### config.mk
export PLATFORM = ihp-sg13g2
export DESIGN_NAME = fixed_point_divider
export DESIGN_NICKNAME = d
export VERILOG_FILES = /design/src/rtl/fixed_point_pkg.sv /design/src/rtl/fixed_point_saturate.sv /design/src/rtl/fixed_point_divider.sv
export SDC_FILE = /design/constraint.sdc
export NUM_CORES = 1
export LEC_CHECK = 0
export BUFFER_PORTS_ARGS = -buffer_cell sg13g2_buf_4
export CORE_MARGIN = 20
export CORE_UTILIZATION = 40
export CTS_CLUSTER_DIAMETER = 100
export DETAILED_ROUTE_END_ITERATION = 6
export GPL_ROUTABILITY_DRIVEN = 0
export PLACE_DENSITY = 0.6
export SETUP_SLACK_MARGIN = 0.1
export SYNTH_ARGS = -nofsm -noshare
export SYNTH_HDL_FRONTEND = slang
export SYNTH_SLANG_ARGS = --single-unit
### constraint.sdc
create_clock -name clk -period 2.09 [get_ports clk]
set_input_delay 0.1045 -clock clk [delete_from_list [all_inputs] [get_ports clk]]
set_output_delay 0.1045 -clock clk [all_outputs]
set_load 0.02 [all_outputs]
### src/rtl/fixed_point_pkg.sv
// fixed_point_pkg
// Shared constants and types for the fixed-point divider.
//   DEFAULT_N   : default operand/quotient width (signed two's complement)
//   DEFAULT_F   : default number of fractional bits of the Q(N-F).F format
//   div_state_t : controller states of the divider
package fixed_point_pkg;

    localparam int DEFAULT_N = 16;
    localparam int DEFAULT_F = 10;

    typedef enum logic [1:0] {
        IDLE = 2'd0,
        RUN  = 2'd1,
        FIX  = 2'd2,
        DONE = 2'd3
    } div_state_t;

endpackage

### src/rtl/fixed_point_saturate.sv
// fixed_point_saturate
// Combinational sign application and saturation of an unsigned quotient
// magnitude into the signed N-bit Q(N-F).F range.
//   magnitude   : in  [N+F-1:0] unsigned quotient magnitude from the divider
//   negative    : in  result sign (1 = negative)
//   div_by_zero : in  divisor was zero; result becomes the signed extreme
//   result      : out [N-1:0] signed, saturated quotient
//   overflow    : out magnitude did not fit and was clamped
module fixed_point_saturate
    import fixed_point_pkg::*;
#(
    parameter int N = DEFAULT_N,
    parameter int F = DEFAULT_F
) (
    input  logic [N+F-1:0] magnitude,
    input  logic           negative,
    input  logic           div_by_zero,
    output logic [N-1:0]   result,
    output logic           overflow
);

    // Largest representable positive magnitude and negative magnitude
    localparam logic [N+F-1:0] POS_LIMIT = {{(F+1){1'b0}}, {(N-1){1'b1}}};
    localparam logic [N+F-1:0] NEG_LIMIT = {{F{1'b0}}, 1'b1, {(N-1){1'b0}}};
    localparam logic [N-1:0]   MAX_Q     = {1'b0, {(N-1){1'b1}}};
    localparam logic [N-1:0]   MIN_Q     = {1'b1, {(N-1){1'b0}}};

    // A divide-by-zero result takes the extreme of the dividend's sign and
    // is not reported as overflow. A negative magnitude of exactly 2^(N-1)
    // is still representable, so only larger magnitudes clamp.
    always_comb begin
        result   = '0;
        overflow = 1'b0;
        if (div_by_zero) begin
            result = negative ? MIN_Q : MAX_Q;
        end else if (negative) begin
            if (magnitude > NEG_LIMIT) begin
                result   = MIN_Q;
                overflow = 1'b1;
            end else begin
                result = ~magnitude[N-1:0] + 1'b1;
            end
        end else begin
            if (magnitude > POS_LIMIT) begin
                result   = MAX_Q;
                overflow = 1'b1;
            end else begin
                result = magnitude[N-1:0];
            end
        end
    end

endmodule

### src/rtl/fixed_point_divider.sv
// fixed_point_divider
// Sequential signed Q(N-F).F divider: quotient = sat(trunc((dividend<<F)/divisor)).
// Unsigned restoring division, one quotient bit per clock over N+F cycles.
//   clk      : in  clock, rising edge
//   reset    : in  synchronous active-high reset, aborts any division
//   start    : in  division request, only honoured while idle
//   dividend : in  [N-1:0] signed numerator, captured with start
//   divisor  : in  [N-1:0] signed denominator, captured with start
//   quotient : out [N-1:0] signed result, held until replaced
//   busy     : out high from the cycle after acceptance through the done cycle
//   done     : out one-cycle pulse when quotient/dbz/ovf are valid
//   dbz      : out divisor was zero for the current result
//   ovf      : out current result was saturated
module fixed_point_divider
    import fixed_point_pkg::*;
#(
    parameter int N = DEFAULT_N,
    parameter int F = DEFAULT_F
) (
    input  logic         clk,
    input  logic         reset,
    input  logic         start,
    input  logic [N-1:0] dividend,
    input  logic [N-1:0] divisor,
    output logic [N-1:0] quotient,
    output logic         busy,
    output logic         done,
    output logic         dbz,
    output logic         ovf
);

    localparam int               CNT_W    = $clog2(N + F + 1);
    localparam logic [CNT_W-1:0] LAST_ITER = CNT_W'(N + F - 1);

    div_state_t       state;
    div_state_t       state_next;

    logic [N-1:0]     div_mag;
    logic [N+F-1:0]   acc;
    logic [N-1:0]     rem;
    logic             neg;
    logic             zero_div;
    logic [CNT_W-1:0] cnt;

    logic [N-1:0]     dividend_mag;
    logic [N-1:0]     divisor_mag;
    logic [N:0]       trial;
    logic             take;
    logic [N-1:0]     rem_next;
    logic [N-1:0]     sat_q;
    logic             sat_ovf;

    // N-bit unsigned magnitudes; -2^(N-1) negates to itself, which reads
    // correctly as 2^(N-1) once treated as unsigned.
    assign dividend_mag = dividend[N-1] ? (~dividend + 1'b1) : dividend;
    assign divisor_mag  = divisor[N-1]  ? (~divisor + 1'b1)  : divisor;

    // Restoring step: shift the next numerator bit into the partial
    // remainder and subtract the divisor whenever it fits. acc shifts the
    // numerator out of its top while quotient bits enter at the bottom.
    assign trial    = {rem, acc[N+F-1]};
    assign take     = (trial >= {1'b0, div_mag});
    assign rem_next = take ? N'(trial - {1'b0, div_mag}) : trial[N-1:0];

    fixed_point_saturate #(
        .N (N),
        .F (F)
    ) u_saturate (
        .magnitude   (acc),
        .negative    (neg),
        .div_by_zero (zero_div),
        .result      (sat_q),
        .overflow    (sat_ovf)
    );

    // State register
    always_ff @(posedge clk) begin
        if (reset) begin
            state <= IDLE;
        end else begin
            state <= state_next;
        end
    end

    // Next-state logic; a zero divisor skips the iterations entirely
    always_comb begin
        state_next = state;
        case (state)
            IDLE: begin
                if (start) begin
                    state_next = (divisor == '0) ? FIX : RUN;
                end
            end
            RUN: begin
                if (cnt == LAST_ITER) begin
                    state_next = FIX;
                end
            end
            FIX:     state_next = DONE;
            DONE:    state_next = IDLE;
            default: state_next = IDLE;
        endcase
    end

    // Datapath and registered outputs
    always_ff @(posedge clk) begin
        if (reset) begin
            div_mag  <= '0;
            acc      <= '0;
            rem      <= '0;
            neg      <= 1'b0;
            zero_div <= 1'b0;
            cnt      <= '0;
            quotient <= '0;
            busy     <= 1'b0;
            done     <= 1'b0;
            dbz      <= 1'b0;
            ovf      <= 1'b0;
        end else begin
            case (state)
                IDLE: begin
                    if (start) begin
                        div_mag  <= divisor_mag;
                        acc      <= {dividend_mag, {F{1'b0}}};
                        rem      <= '0;
                        neg      <= dividend[N-1] ^ divisor[N-1];
                        zero_div <= (divisor == '0);
                        cnt      <= '0;
                        busy     <= 1'b1;
                    end
                end
                RUN: begin
                    acc <= {acc[N+F-2:0], take};
                    rem <= rem_next;
                    cnt <= cnt + 1'b1;
                end
                FIX: begin
                    quotient <= sat_q;
                    ovf      <= sat_ovf;
                    dbz      <= zero_div;
                    done     <= 1'b1;
                end
                DONE: begin
                    done <= 1'b0;
                    busy <= 1'b0;
                end
                default: ;
            endcase
        end
    end

endmodule

### Word-level counts from Yosys, hierarchy flattened

Cells that the tools add are included.

* $add $sub $neg: 5
* $lt $le $gt $ge: 3
* eq/ne operators: 6
* mux-type cells: 25
* bitwise logic cells: 4
* reduce and logical (&&, ||, !) cells: 9

Operators with widths (count)
* two-way mux 16 bit: 9
* one-hot mux 26 bit (2 select lines): 1
* adder 16 x 1 -> 16 bit, second input constant: 3
* inverter 16 bit: 3
* one-hot mux 16 bit (2 select lines): 1
* > comparator 26 x 15 -> 1 bit, second input constant: 1
* > comparator 26 x 16 -> 1 bit, second input constant: 1
* two-way mux 26 bit: 1
* >= comparator 17 x 16 -> 1 bit: 1
* zero test 16 bit: 1
* subtractor 16 bit: 1
* one-hot mux 5 bit (2 select lines): 1
* one-hot mux 2 bit (4 select lines): 1
* AND reduction 2 bit: 4
* two-way mux 2 bit: 3
* nonzero test 2 bit: 3
* adder 5 x 1 -> 5 bit, second input constant: 1
* equality test 5 bit, second input constant: 1
* two-way mux 1 bit: 5
* two-way mux 5 bit: 1
* equality test 2 bit, second input constant: 2
* inequality test 2 bit, second input constant: 2
* one-hot mux 1 bit (2 select lines): 2
* equality test 2 x 1 -> 1 bit, second input constant: 1
* 2 further kinds: 2

* bits in registers: 87
* bits of input ports: 35
* output and inout bits: 20
* word-level logic and storage cells: 64

### Depth between registers and ports, before layout

Gate-level depths: netlist (run 1).

* word-level depth: 5
* depth in mapped cells: 13
* depth with buffers taken out: 10

### Modules after synthesis

From an unflattened synthesis (run 1), not the netlist that was laid out.

* cell total of the unflattened synthesis: 725
* area, all modules: 10293.7 sq um

Modules (own cells, without submodules)
* fixed_point_divider: instances 1, cells an instance 638, area each 9402.8 sq um, seq. area each 4262.0 sq um
* fixed_point_saturate: instances 1, cells an instance 87, area each 890.9 sq um, seq. area each 0.0 sq um

### Least setup slack after synthesis (run 1)

Ideal clock, no wire load.

* path type: reg2reg
* start: register div_mag[0]
* end: register rem[7]
* library setup time: 128 ps
* arrival time: 1558 ps
* required time: 1962 ps
* path slack: 404 ps
* stages on the path, launching flop included: 13
* path buffers: 2
* period minus slack after synthesis: 1686 ps
* cell sequence: dfrbpq_1 nor2b_2 a221oi_1 o21ai_1 a22oi_1 or3_1 a221oi_1 a21o_1 buf_8 buf_16 nor2_2 xnor2_1 o21ai_1

* cells in the longest elaborated chain, start to end: 3
* elaborated cells between the ends (all ways): 4
* those cells by class: add/sub: 1; order compare: 1; mux: 2

Ends and longest elaborated chain
* start, declared: RTL line fixed_point_divider.sv:38 `logic [N-1:0] div_mag;`
* start signal, assigned: RTL line fixed_point_divider.sv:123 `div_mag <= divisor_mag;`
* subtractor 16 bit / >= comparator 17 x 16 -> 1 bit (equally long branches): RTL line fixed_point_divider.sv:63, fixed_point_divider.sv:62
* two-way mux 16 bit (*): RTL line fixed_point_divider.sv:63 `assign rem_next = take ? N'(trial - {1'b0, div_mag}) : trial[N-1:0];`
* one-hot mux 16 bit (2 select lines) (*): RTL line fixed_point_divider.sv:120 `case (state)`
* end signal, assigned: RTL line fixed_point_divider.sv:134 `rem <= rem_next;`
* end, declared: RTL line fixed_point_divider.sv:40 `logic [N-1:0] rem;`

Mark *: on every way between the ends. The rest lies on a longest branch, timed or not.
A chain may end at the register's enable or synchronous reset.

### Worst setup path after layout (run 1)

* start: register div_mag[0]
* end: register rem[14]

Same word-level chain as after synthesis.

==> impl_results.md, run 1 <==
* DR pass1 iterations at 4
* Starting Density at 41.1%
* Post-route ant nets at 0
* Pwr Density at 429 nW/um^2
* HPWL Detailed at 16.0 mm
* Share of cells above drive strength 1 at 10.2%
* Critical Path, Cell by Cell: nor2b_2 > a221oi_1 > o21ai_1 > a22oi_1 > buf_1 > nor4_1 > nor4_2 > o21ai_1 > a21oi_1 > xnor2_1 > a221oi_1
* Reg-to-reg critical path startpoint: div_mag[0]
* Max-fanout violation count at 1
* Slew HR at 83.5%
* Worst reg2reg path endpoint: rem[14]
* DR vias at 5118
* Hold Path Sink: acc[23]
* CTS clock-pin slew for the worst setup and hold paths at 0.03 ns
* Int Power at 4060 uW
* Max Slew Vio Count at 0
* Die Height at 199 um
* Full die area at 39400 um^2
* Largest area contributor in the netlist: dfrbpq_1
* Post-Route Skew at 0.00624 ns
* Area after DPL at 11400 um^2
* Top cells by area, synth: dfrbpq_1, xnor2_1, nor2_1
* VDD IR max at 0.00714 V
* CP endpoint kind: flop
* Min cycle time layout at 1.87 ns
* Leakage at 0.814 uW
* H-tree depth at 4
* CP max stage delay at 0.29 ns
* Number of global-route vias before repair at 5095
* Syn_area_per_cell at 14.6 um^2
* Clock share of power at 32.0%
* Run status: complete, but fails checks
* Clock Sinks at 87
* Hold Violations, Final at 0
* CTS buffer count at 17
* Number of synthesis warnings at 1
* Hold path startpoint: dividend[13]
* Worst skew pair latency at 0.30 ns
* Max_cap viols at 0
* Yosys top cell area share at 42.4%
* Failing checks: fanout limit
* # Taps at 0
* Hold depth at 3
* Ports at 55
* Critical path buffer and inverter count at 1
* Net Sw Power at 1230 uW
* Post-Route WL at 20.3 mm
* Metal3 usage at 10.8%
* Yosys reg bits at 87
* Worst r2r path cells at 11
* Element type at the critical path start: flop
* Setup CP Type: flop to flop
* Initial antenna violation count at 0
* Family with the most delay on the worst path: compound AO/OA/AOI/OAI gates
* Port buffer count at 54
* Period utilisation layout at 89.4%
* R2r setup slk at 0.22 ns
* Metal4 GRT Util at 0%
* Sequential element share of the synthesized area at 42.4%
* Logic pwr share at 20.1%
* CP Data Arrival Time at 2.02 ns
* Clock Path Buffers at 2
* CORE AREA at 24500 um^2
* Gate Count Post-Synth at 689
* Post-Layout Inst Area at 12300 um^2
* Max FO, Critical Path at 4
* Wirelength per Cell at 23.2 um
* Most frequent cells in the layout: nor2_1, tiehi, dfrbpq_1
* CP required at 2.24 ns
* Sequential cell fraction of total power at 47.9%
* Largest net degree at the start of global routing at 17
* Synth Cell Area at 10100 um^2
* P&R area growth vs syn at 22.6%
* RSZ-0062 raised after global routing: false
* Fmax at 0.535 GHz
* Least-Margin Pin Slew at 0.413 ns
* CTS tree: done
* Row cnt at 41
* Remaining global-route overflow at 0
* Yosys cell types at 34
* Remaining DRCs at 0
* Final setup fails at 0
* First-pass GRT wire length at 32.5 mm
* Fill cells at 1477
* Worst min path class: primary input to flop
* GRT Max-Usage Layer: Metal2
* Most common cell after layout, fill and taps aside: nor2_1
* GRT Util Overall at 7.12%
* Top_reg_cell synth: dfrbpq_1
* DR iter-0 viols at 327
* Slowest-stage cell, CP: nor4_1
* Die X at 199 um
* DR vias/cell at 5.84
* Root Buffer: buf_8
* Final design utilization at 50.4%
* Total negative slack at 0 ns
* Nets at 904
* Metal2 usage at 18.5%
* Switching share of power at 23.3%
* Antenna Cells at 0
[final cells by class]
class	instances	area, um^2	share of cell area [%]
timing repair buffer	125	1330	10.8
clock buffer	17	749	6.08
multi-input combinational	532	5200	42.2
tie	87	631	5.12
sequential	87	4270	34.6
clock inverter	9	49.0	0.397
inverter	19	103	0.839
[cell families (layout without fill, tap and decap cells)]
kind of cell | Yosys count | count (layout) | synth area share (%)
XOR/XNOR | 61 | 61 | 8.81
multiplexers | 1 | 1 | 0.180
flip-flops | 87 | 87 | 42.4
other | 1 | 87 | 0.0722
AO/OA/AOI/OAI | 171 | 171 | 17.2
buffers and inverters | 69 | 170 | 5.87
AND/OR/NAND/NOR | 299 | 299 | 25.5
[worst max path at each step]
stage	from	to	slack (ns)	cells after the start
floorplan	div_mag[0]	rem[7]	0.40	12
global placement	div_mag[0]	rem[4]	0.14	11
detailed placement	div_mag[0]	rem[4]	0.05	11
CTS	div_mag[0]	rem[4]	0.11	11
global route	div_mag[0]	rem[4]	0.1	12
finish	div_mag[0]	rem[14]	0.22	11
[metal layers]
metal	routed length, um	part of all wire (%)
Metal2	11500	57
Metal3	8360	41
Metal4	425	2.1
Metal5	40	0.20
[sequential cells by signal, indices dropped and copies added, names as in the netlist]
signal and cells:
busy 1, ovf 1, done 1, neg 1, div_mag 16, zero_div 1
cnt 5, rem 16, dbz 1, acc 26, quotient 16, state 2
[worst min-delay path: stages]
cell	delay [ns]
buf_4	0.06
xnor2_1	0.09
a21oi_1	0.06
[cells in the mapped netlist, types with 3 or more instances]
cell / n
a21o_1: 9
a21oi_1: 47
a221oi_1: 17
a22oi_1: 29
and2_1: 6
buf_1: 35
buf_2: 8
buf_8: 3
dfrbpq_1: 87
inv_1: 19
nand2_1: 65
nand2b_1: 23
nand3_1: 16
nand4_1: 6
nor2_1: 90
nor2_2: 6
nor2b_1: 23
nor3_1: 35
nor4_1: 10
o21ai_1: 69
or2_1: 4
or3_1: 4
or4_1: 5
xnor2_1: 48
xor2_1: 13
[repair_timing]
action | 4_1_cts | 5_1_grt
hold buffers | 3 | 0
pin swaps | 0 | 9
setup endpoints to repair | 9 | 26
resized for setup | 1 | 5
hold endpoints to repair | 6 | 0
setup buffers | 0 | 11
[power groups by stage]
| stage | Sequential (uW) | Combinational [uW] | Clock, uW |
|---|---|---|---|
| 2_1_floorplan | 2530 | 813 | 0 |
| 3_3_place_gp | 2550 | 994 | 0 |
| 3_5_place_dp | 2550 | 1020 | 0 |
| 4_1_cts | 2530 | 1030 | 1730 |
| 5_1_grt | 2550 | 1180 | 1800 |
| 6_report | 2530 | 1070 | 1690 |
[through the flow]
step | instances | power, uW | hold WS, ns | setup slack [ns]
3_3_place_gp | 836 | 3540 | 0.265 | 0.143
6_report | 876 | 5290 | 0.0452 | 0.221
5_1_grt | 876 | 5520 | 0.0290 | 0.0969
3_5_place_dp | 836 | 3570 | 0.271 | 0.0485
4_1_cts | 865 | 5290 | 0.0249 | 0.110
2_1_floorplan | 775 | 3350 | 0.210 | 0.404
(Power assumes the default switching activity.)
==> run 2: changes to the inputs <==
- SYNTH_HIERARCHICAL: unset -> 1
==> run 2 against run 1 <==
  * The run still ends with fanout limit unresolved
  * Sequential power about the same
  * Clock-buffer cell count unchanged
  * Cell count up 3.7%
  * Largest power group unchanged
  * Synthesized cell count up 5.2%
  * First-iteration DRC count down 15%
  * Area after synthesis up 2.4%
  * Register-to-register slack worse by 0.05 ns
  * Power down 2.9%
  * Via count up 2.2%
  * Worst hold slack better by 0.0062 ns
  * Clock power about the same
==> impl_results.md, run 2 <==
* Die Height at 200 um (+0.95%)
* DR vias/cell at 5.76 (-1.4%)
* Min cycle time layout at 1.92 ns (+0.0504 ns)
* Post-Route WL at 20.1 mm (-0.97%)
* Least-Margin Pin Slew at 0.406 ns (-0.00728 ns)
* Most common cell after layout, fill and taps aside: nand2_1
* Post-Layout Inst Area at 12600 um^2 (+2.1%)
* Number of synthesis warnings at 4 (+3)
* Most frequent cells in the layout: nand2_1, tiehi, dfrbpq_1
* Total negative slack at 0 ns (unchanged)
* Remaining global-route overflow at 0 (unchanged)
* Max FO, Critical Path at 8 (+4)
* Share of cells above drive strength 1 at 10.8% (+0.63 points)
* CTS tree: done
* DR iter-0 viols at 277 (-15%)
* Nets at 936 (+3.5%)
* First-pass GRT wire length at 32.3 mm (-0.49%)
* Simple-Gate Fraction of Synth Area at 26.5% (+1.0 points)
* Period utilisation layout at 91.8% (+2.4 points)
* Final setup fails at 0 (unchanged)
* Mux cell area share after synthesis at 0.705% (+0.52 points)
* CP required at 2.26 ns (+0.02 ns)
* Row cnt at 41 (unchanged)
* Max reg flops at 26 (unchanged)
* Failing checks: fanout limit
* Max Slew Vio Count at 0 (unchanged)
* Top cells by area, synth: dfrbpq_1, nand2_1, o21ai_1
* Full die area at 40200 um^2 (+1.9%)
* P&R area growth vs syn at 22.3%
* Wirelength per Cell at 22.2 um (-4.5%)
* Hold Violations, Final at 0 (unchanged)
* Yosys top cell area share at 41.4% (-0.99 points)
* Compound-gate portion of the synthesized area at 16.5% (-0.72 points)
* Most common cell in the netlist: nand2_1
* # Taps at 0 (unchanged)
* H-tree depth at 4 (unchanged)
* Gate Count Post-Synth at 725 (+5.2%)
* Largest register by flop count: acc
* Slew HR at 83.8% (+0.29 points)
* Largest area contributor in the netlist: dfrbpq_1
* R2r setup slk at 0.17 ns (-0.05 ns)
* Post-synth top cells: nand2_1, dfrbpq_1, nor2_1
* Max_cap viols at 0 (unchanged)
* Sequential element share of the synthesized area at 41.4% (-0.99 points)
* Remaining DRCs at 0 (unchanged)
* Max-fanout violation count at 1 (unchanged)
* Root Buffer: buf_8
* Run status: complete, but fails checks
* DR pass1 iterations at 4 (unchanged)
* Xor and xnor fraction of the mapped netlist area at 8.74% (-0.065 points)
* CP Data Arrival Time at 2.09 ns (+0.07 ns)
* Post-Route Skew at 0.0108 ns (+0.00452 ns)
* Clock Path Buffers at 2 (unchanged)
* Yosys reg bits at 87 (unchanged)
* Top_reg_cell synth: dfrbpq_1
* Worst skew pair latency at 0.30 ns (about the same)
* VDD IR max at 0.00548 V (-23%)
* Fmax at 0.521 GHz (-2.6%)
* Element type at the critical path start: flop
* RSZ-0062 raised after global routing: true
* Synth Cell Area at 10300 um^2 (+2.4%)
* Syn_area_per_cell at 14.2 um^2 (-2.7%)
* Setup CP Type: flop to flop
* Fill cells at 1470 (-0.47%)
* Area after DPL at 11600 um^2 (+2.2%)
* CTS buffer count at 17 (unchanged)
* Port buffer count at 54 (unchanged)
* GRT Util Overall at 6.86% (-0.25 points)
* HPWL Detailed at 16.0 mm (-0.34%)
* Post-route ant nets at 0 (unchanged)
* Antenna Cells at 0 (unchanged)
* Leakage at 0.825 uW (+1.4%)
* DR vias at 5232 (+2.2%)
* CORE AREA at 24800 um^2 (+1.2%)
* Power Total at 5140 uW (-2.9%)
* Main combinational cell family by area after synthesis: simple AND/OR/NAND/NOR gates
* CP endpoint kind: flop
* Number of global-route vias before repair at 5288 (+3.8%)
* Die X at 200 um (+0.95%)
* Ports at 55 (unchanged)
* Clock Sinks at 87 (unchanged)
* Yosys cell types at 38 (+12%)
* Pwr Density at 408 nW/um^2 (-4.9%)
* Largest net degree at the start of global routing at 17 (unchanged)
* Initial antenna violation count at 0 (unchanged)
* Starting Density at 41.6% (+0.48 points)
* Worst min path class: primary input to flop
* CTS clock-pin slew for the worst setup and hold paths at 0.03 ns (about the same)
run 2: logic make-up (layout without fill, tap and decap cells):
family          after synthesis  in the layout
flops                        87             87
compound gates              173            173
buf+inv                      76            173
xor+xnor                     62             62
other cells                   1             87
simple gates                322            322
mux                           4              4
run 2: final timing paths:
| check | startpoint | to | cells past startpoint |
|---|---|---|---|
| worst max-delay path | rem[7] | rem[11] | 14 |
| worst min-delay path | divisor[14] | div_mag[15] | 4 |
| worst max register to register | rem[7] | rem[11] | 14 |
| worst min register to register | dbz | dbz | 2 |
run 2: routing by layer:
| metal | vias up | global-route usage, % | wire [um] |
|---|---|---|---|
| Metal5 | - | 0 | 0 |
| Metal3 | 102 | 11.4 | 8940 |
| Metal2 | 2321 | 16.6 | 10600 |
| Metal4 | 0 | 0 | 537 |
| Metal1 | 2809 | - | - |
run 2: critical path, stage by stage (launching register included):
cell and delay (ns):
dfrbpq_1 0.21, nand2b_2 0.12, nand4_1 0.13, buf_2 0.12, nor3_1 0.11, a221oi_1 0.10, buf_2 0.12, nand4_1 0.05
nand4_1 0.18, a21oi_2 0.13, buf_1 0.09, buf_2 0.12, nand3_1 0.10, xor2_1 0.11, o21ai_1 0.08
run 2: stage by stage:
stage / util, % / hold slack (ns) / setup WS [ns] / cells
global placement: 47.0 / 0.281 / 0.135 / 870
finish: 50.8 / 0.0513 / 0.171 / 908
global route: 50.8 / 0.0454 / 0.0689 / 908
floorplan: - / 0.210 / 0.319 / 811
CTS: 50.4 / 0.0416 / 0.106 / 900
detailed placement: 47.0 / 0.287 / 0.0811 / 870
run 2: area by class of cell:
class	instances	area, um^2	area share (%)
tie cells	87	631	5.02
clock inverters	9	49.0	0.389
clock buffers	17	749	5.95
repair buffers	122	1340	10.6
inverters	25	138	1.10
flip-flops and latches	87	4270	33.9
multi-input cells	561	5410	43.0
run 2: repair_timing:
action                                 in CTS  in global routing
endpoints found under the hold margin       4                  0
setup buffers                               1                  8
pin swaps                                   0                 10
hold buffers                                3                  0
setup endpoints to repair                   7                 14
gates resized for setup                     0                 10
run 2: report_power, final:
part           switching (uW)  internal, uW
sequential               84.0          2420
clock                     535          1160
combinational             540           405
total                    1160          3980
==> run 3: changes to the inputs <==
- PLACE_DENSITY: 0.6 -> unset
==> run 3 against run 2 <==
  * The flow still finishes with violations (fanout limit)
  * Worst setup slack better by 0.050 ns
  * Global-route usage is 0.13 points lower
  * Combinational power is 1% lower
  * Clock power hardly changed
  * First-iteration DRC count is 5.8% lower
  * Non-clock buffer count is 1 lower
  * Via count is 2.2% lower
  * Largest cell class unchanged
  * Largest power group unchanged
==> impl_results.md, run 3 (synthesis results as in run 2) <==
* Run status: complete, but fails checks
* Failing checks: fanout limit
* H-tree depth at 4 (unchanged)
* Max-fanout violation count at 1 (unchanged)
* Worst skew pair latency at 0.30 ns (about the same)
* DR vias/cell at 5.64 (-2.1%)
* Worst min path class: primary input to flop
* Final setup fails at 0 (unchanged)
* CTS buffer count at 17 (unchanged)
* Number of global-route vias before repair at 5272 (-0.30%)
* Max reg flops at 26 (unchanged)
* Largest net degree at the start of global routing at 17 (unchanged)
* DR pass1 iterations at 4 (unchanged)
* Clock Path Buffers at 2 (unchanged)
* CP endpoint kind: flop
* Port buffer count at 54 (unchanged)
* Wirelength per Cell at 21.4 um (-3.4%)
* Area after DPL at 11600 um^2 (about the same)
* Most frequent cells in the layout: nand2_1, tiehi, dfrbpq_1
* Post-Route Skew at 0.00790 ns (-0.00286 ns)
* # Taps at 0 (unchanged)
* CORE AREA at 24800 um^2 (unchanged)
* Hold Violations, Final at 0 (unchanged)
* CP Data Arrival Time at 2.03 ns (-0.06 ns)
* Slew HR at 78.5% (-5.3 points)
* DR iter-0 viols at 261 (-5.8%)
* Remaining DRCs at 0 (unchanged)
* CP required at 2.26 ns (about the same)
* Non-Filler Instances at 907 (-0.11%)
* Remaining global-route overflow at 0 (unchanged)
* Period utilisation layout at 89.4% (-2.4 points)
* Ports at 55 (unchanged)
* Setup CP Type: flop to flop
* Die Height at 200 um (unchanged)
* Max_cap viols at 0 (unchanged)
* CTS tree: done
* Antenna Cells at 0 (unchanged)
* Total negative slack at 0 ns (unchanged)
* Clock Sinks at 87 (unchanged)
* Leakage at 0.815 uW (-1.2%)
* Pwr Density at 407 nW/um^2 (-0.31%)
* Max FO, Critical Path at 7 (-1)
* Final design utilization at 50.8% (about the same)
* Largest register by flop count: acc
* Die X at 200 um (unchanged)
* First-pass GRT wire length at 31.4 mm (-2.8%)
* Critical Path, Cell by Cell: nor2b_2 > a221oi_1 > and4_2 > o21ai_1 > nand4_1 > nand4_1 > a21oi_2 > buf_1 > nand3_1 > xor2_1 > o21ai_1
* Critical path buffer and inverter count at 1 (-3)
* VDD IR max at 0.0124 V (+130%)
* Placed Cells at 872 (+0.23%)
* Nets at 935 (-0.11%)
* RSZ-0062 raised after global routing: true
* Least-Margin Pin Slew at 0.539 ns (+0.133 ns)
* Fmax at 0.535 GHz (+2.7%)
* Most common cell after layout, fill and taps aside: nand2_1
* Family with the most delay on the worst path: simple AND/OR/NAND/NOR gates
* Starting Density at 41.6% (unchanged)
* CP max stage delay at 0.25 ns (+0.04 ns)
* Row cnt at 41 (unchanged)
* Power Total at 5120 uW (-0.36%)
* Slowest-stage cell, CP: and4_2
* P&R area growth vs syn at 22.2% (about the same)
* Full die area at 40200 um^2 (unchanged)
* CTS clock-pin slew for the worst setup and hold paths at 0.03 ns (about the same)
* Min cycle time layout at 1.87 ns (-0.0498 ns)
* Post-Layout Inst Area at 12600 um^2 (about the same)
* Post-route ant nets at 0 (unchanged)
* HPWL Detailed at 15.3 mm (-3.8%)
* Share of cells above drive strength 1 at 10.3% (-0.54 points)
* DR vias at 5115 (-2.2%)
* Element type at the critical path start: flop
* Root Buffer: buf_8
* Initial antenna violation count at 0 (unchanged)
* Post-Route WL at 19.4 mm (-3.5%)
* Max Slew Vio Count at 0 (unchanged)
* GRT Util Overall at 6.73% (-0.13 points)
-- run 3: what timing repair did --
item                       in CTS  in global routing
setup endpoints to repair      10                 18
hold buffers                    2                  0
pin swaps                       2                  9
setup buffers                   3                  4
hold endpoints to repair        2                  0
gates resized for setup         0                 13
-- run 3: final cells by class --
type / instances / area [um^2]
Multi-Input combinational cell: 561 / 5440
Clock buffer: 17 / 749
Tie cell: 87 / 631
Fill cell: 1506 / 12200
Inverter: 25 / 138
Sequential cell: 87 / 4270
Timing Repair Buffer: 121 / 1310
Clock inverter: 9 / 49.0
-- run 3: report_power, final --
group / internal, uW / switching [uW] / total (uW)
sequential: 2420 / 81.8 / 2500
combinational: 398 / 534 / 933
clock: 1160 / 531 / 1690
-- run 3: worst reg2reg max path, delay by kind of cell (launching register included) --
family / cells / stage delay, ns
AO/OA/AOI/OAI: 4 / 0.60
XOR/XNOR: 1 / 0.11
buffers and inverters: 1 / 0.13
flip-flops: 1 / 0.21
AND/OR/NAND/NOR: 5 / 0.70
-- run 3: through the flow --
step,hold WS (ns),worst slack (ns)
CTS,0.0162,0.101
detailed placement,0.296,0.0480
finish,0.0404,0.221
global route,0.0308,0.0735
global placement,0.292,0.135
floorplan,0.210,0.319
-- run 3: worst paths after layout --
| kind | start | endpoint | slack [ns] | cells past startpoint |
|---|---|---|---|---|
| worst max-delay path | div_mag[1] | rem[11] | 0.22 | 11 |
| worst min-delay path | divisor[14] | div_mag[15] | 0.04 | 4 |
| worst max register to register | div_mag[1] | rem[11] | 0.22 | 11 |
| worst min register to register | quotient[6] | quotient[6] | 0.30 | 2 |
-- run 3: routing by layer --
layer | GRT usage [%] | vias up | routed length [um]
Metal1 | - | 2814 | -
Metal2 | 16.2 | 2239 | 10300
Metal3 | 11.2 | 60 | 8760
Metal4 | 0 | 2 | 372
Metal5 | 0 | - | 10
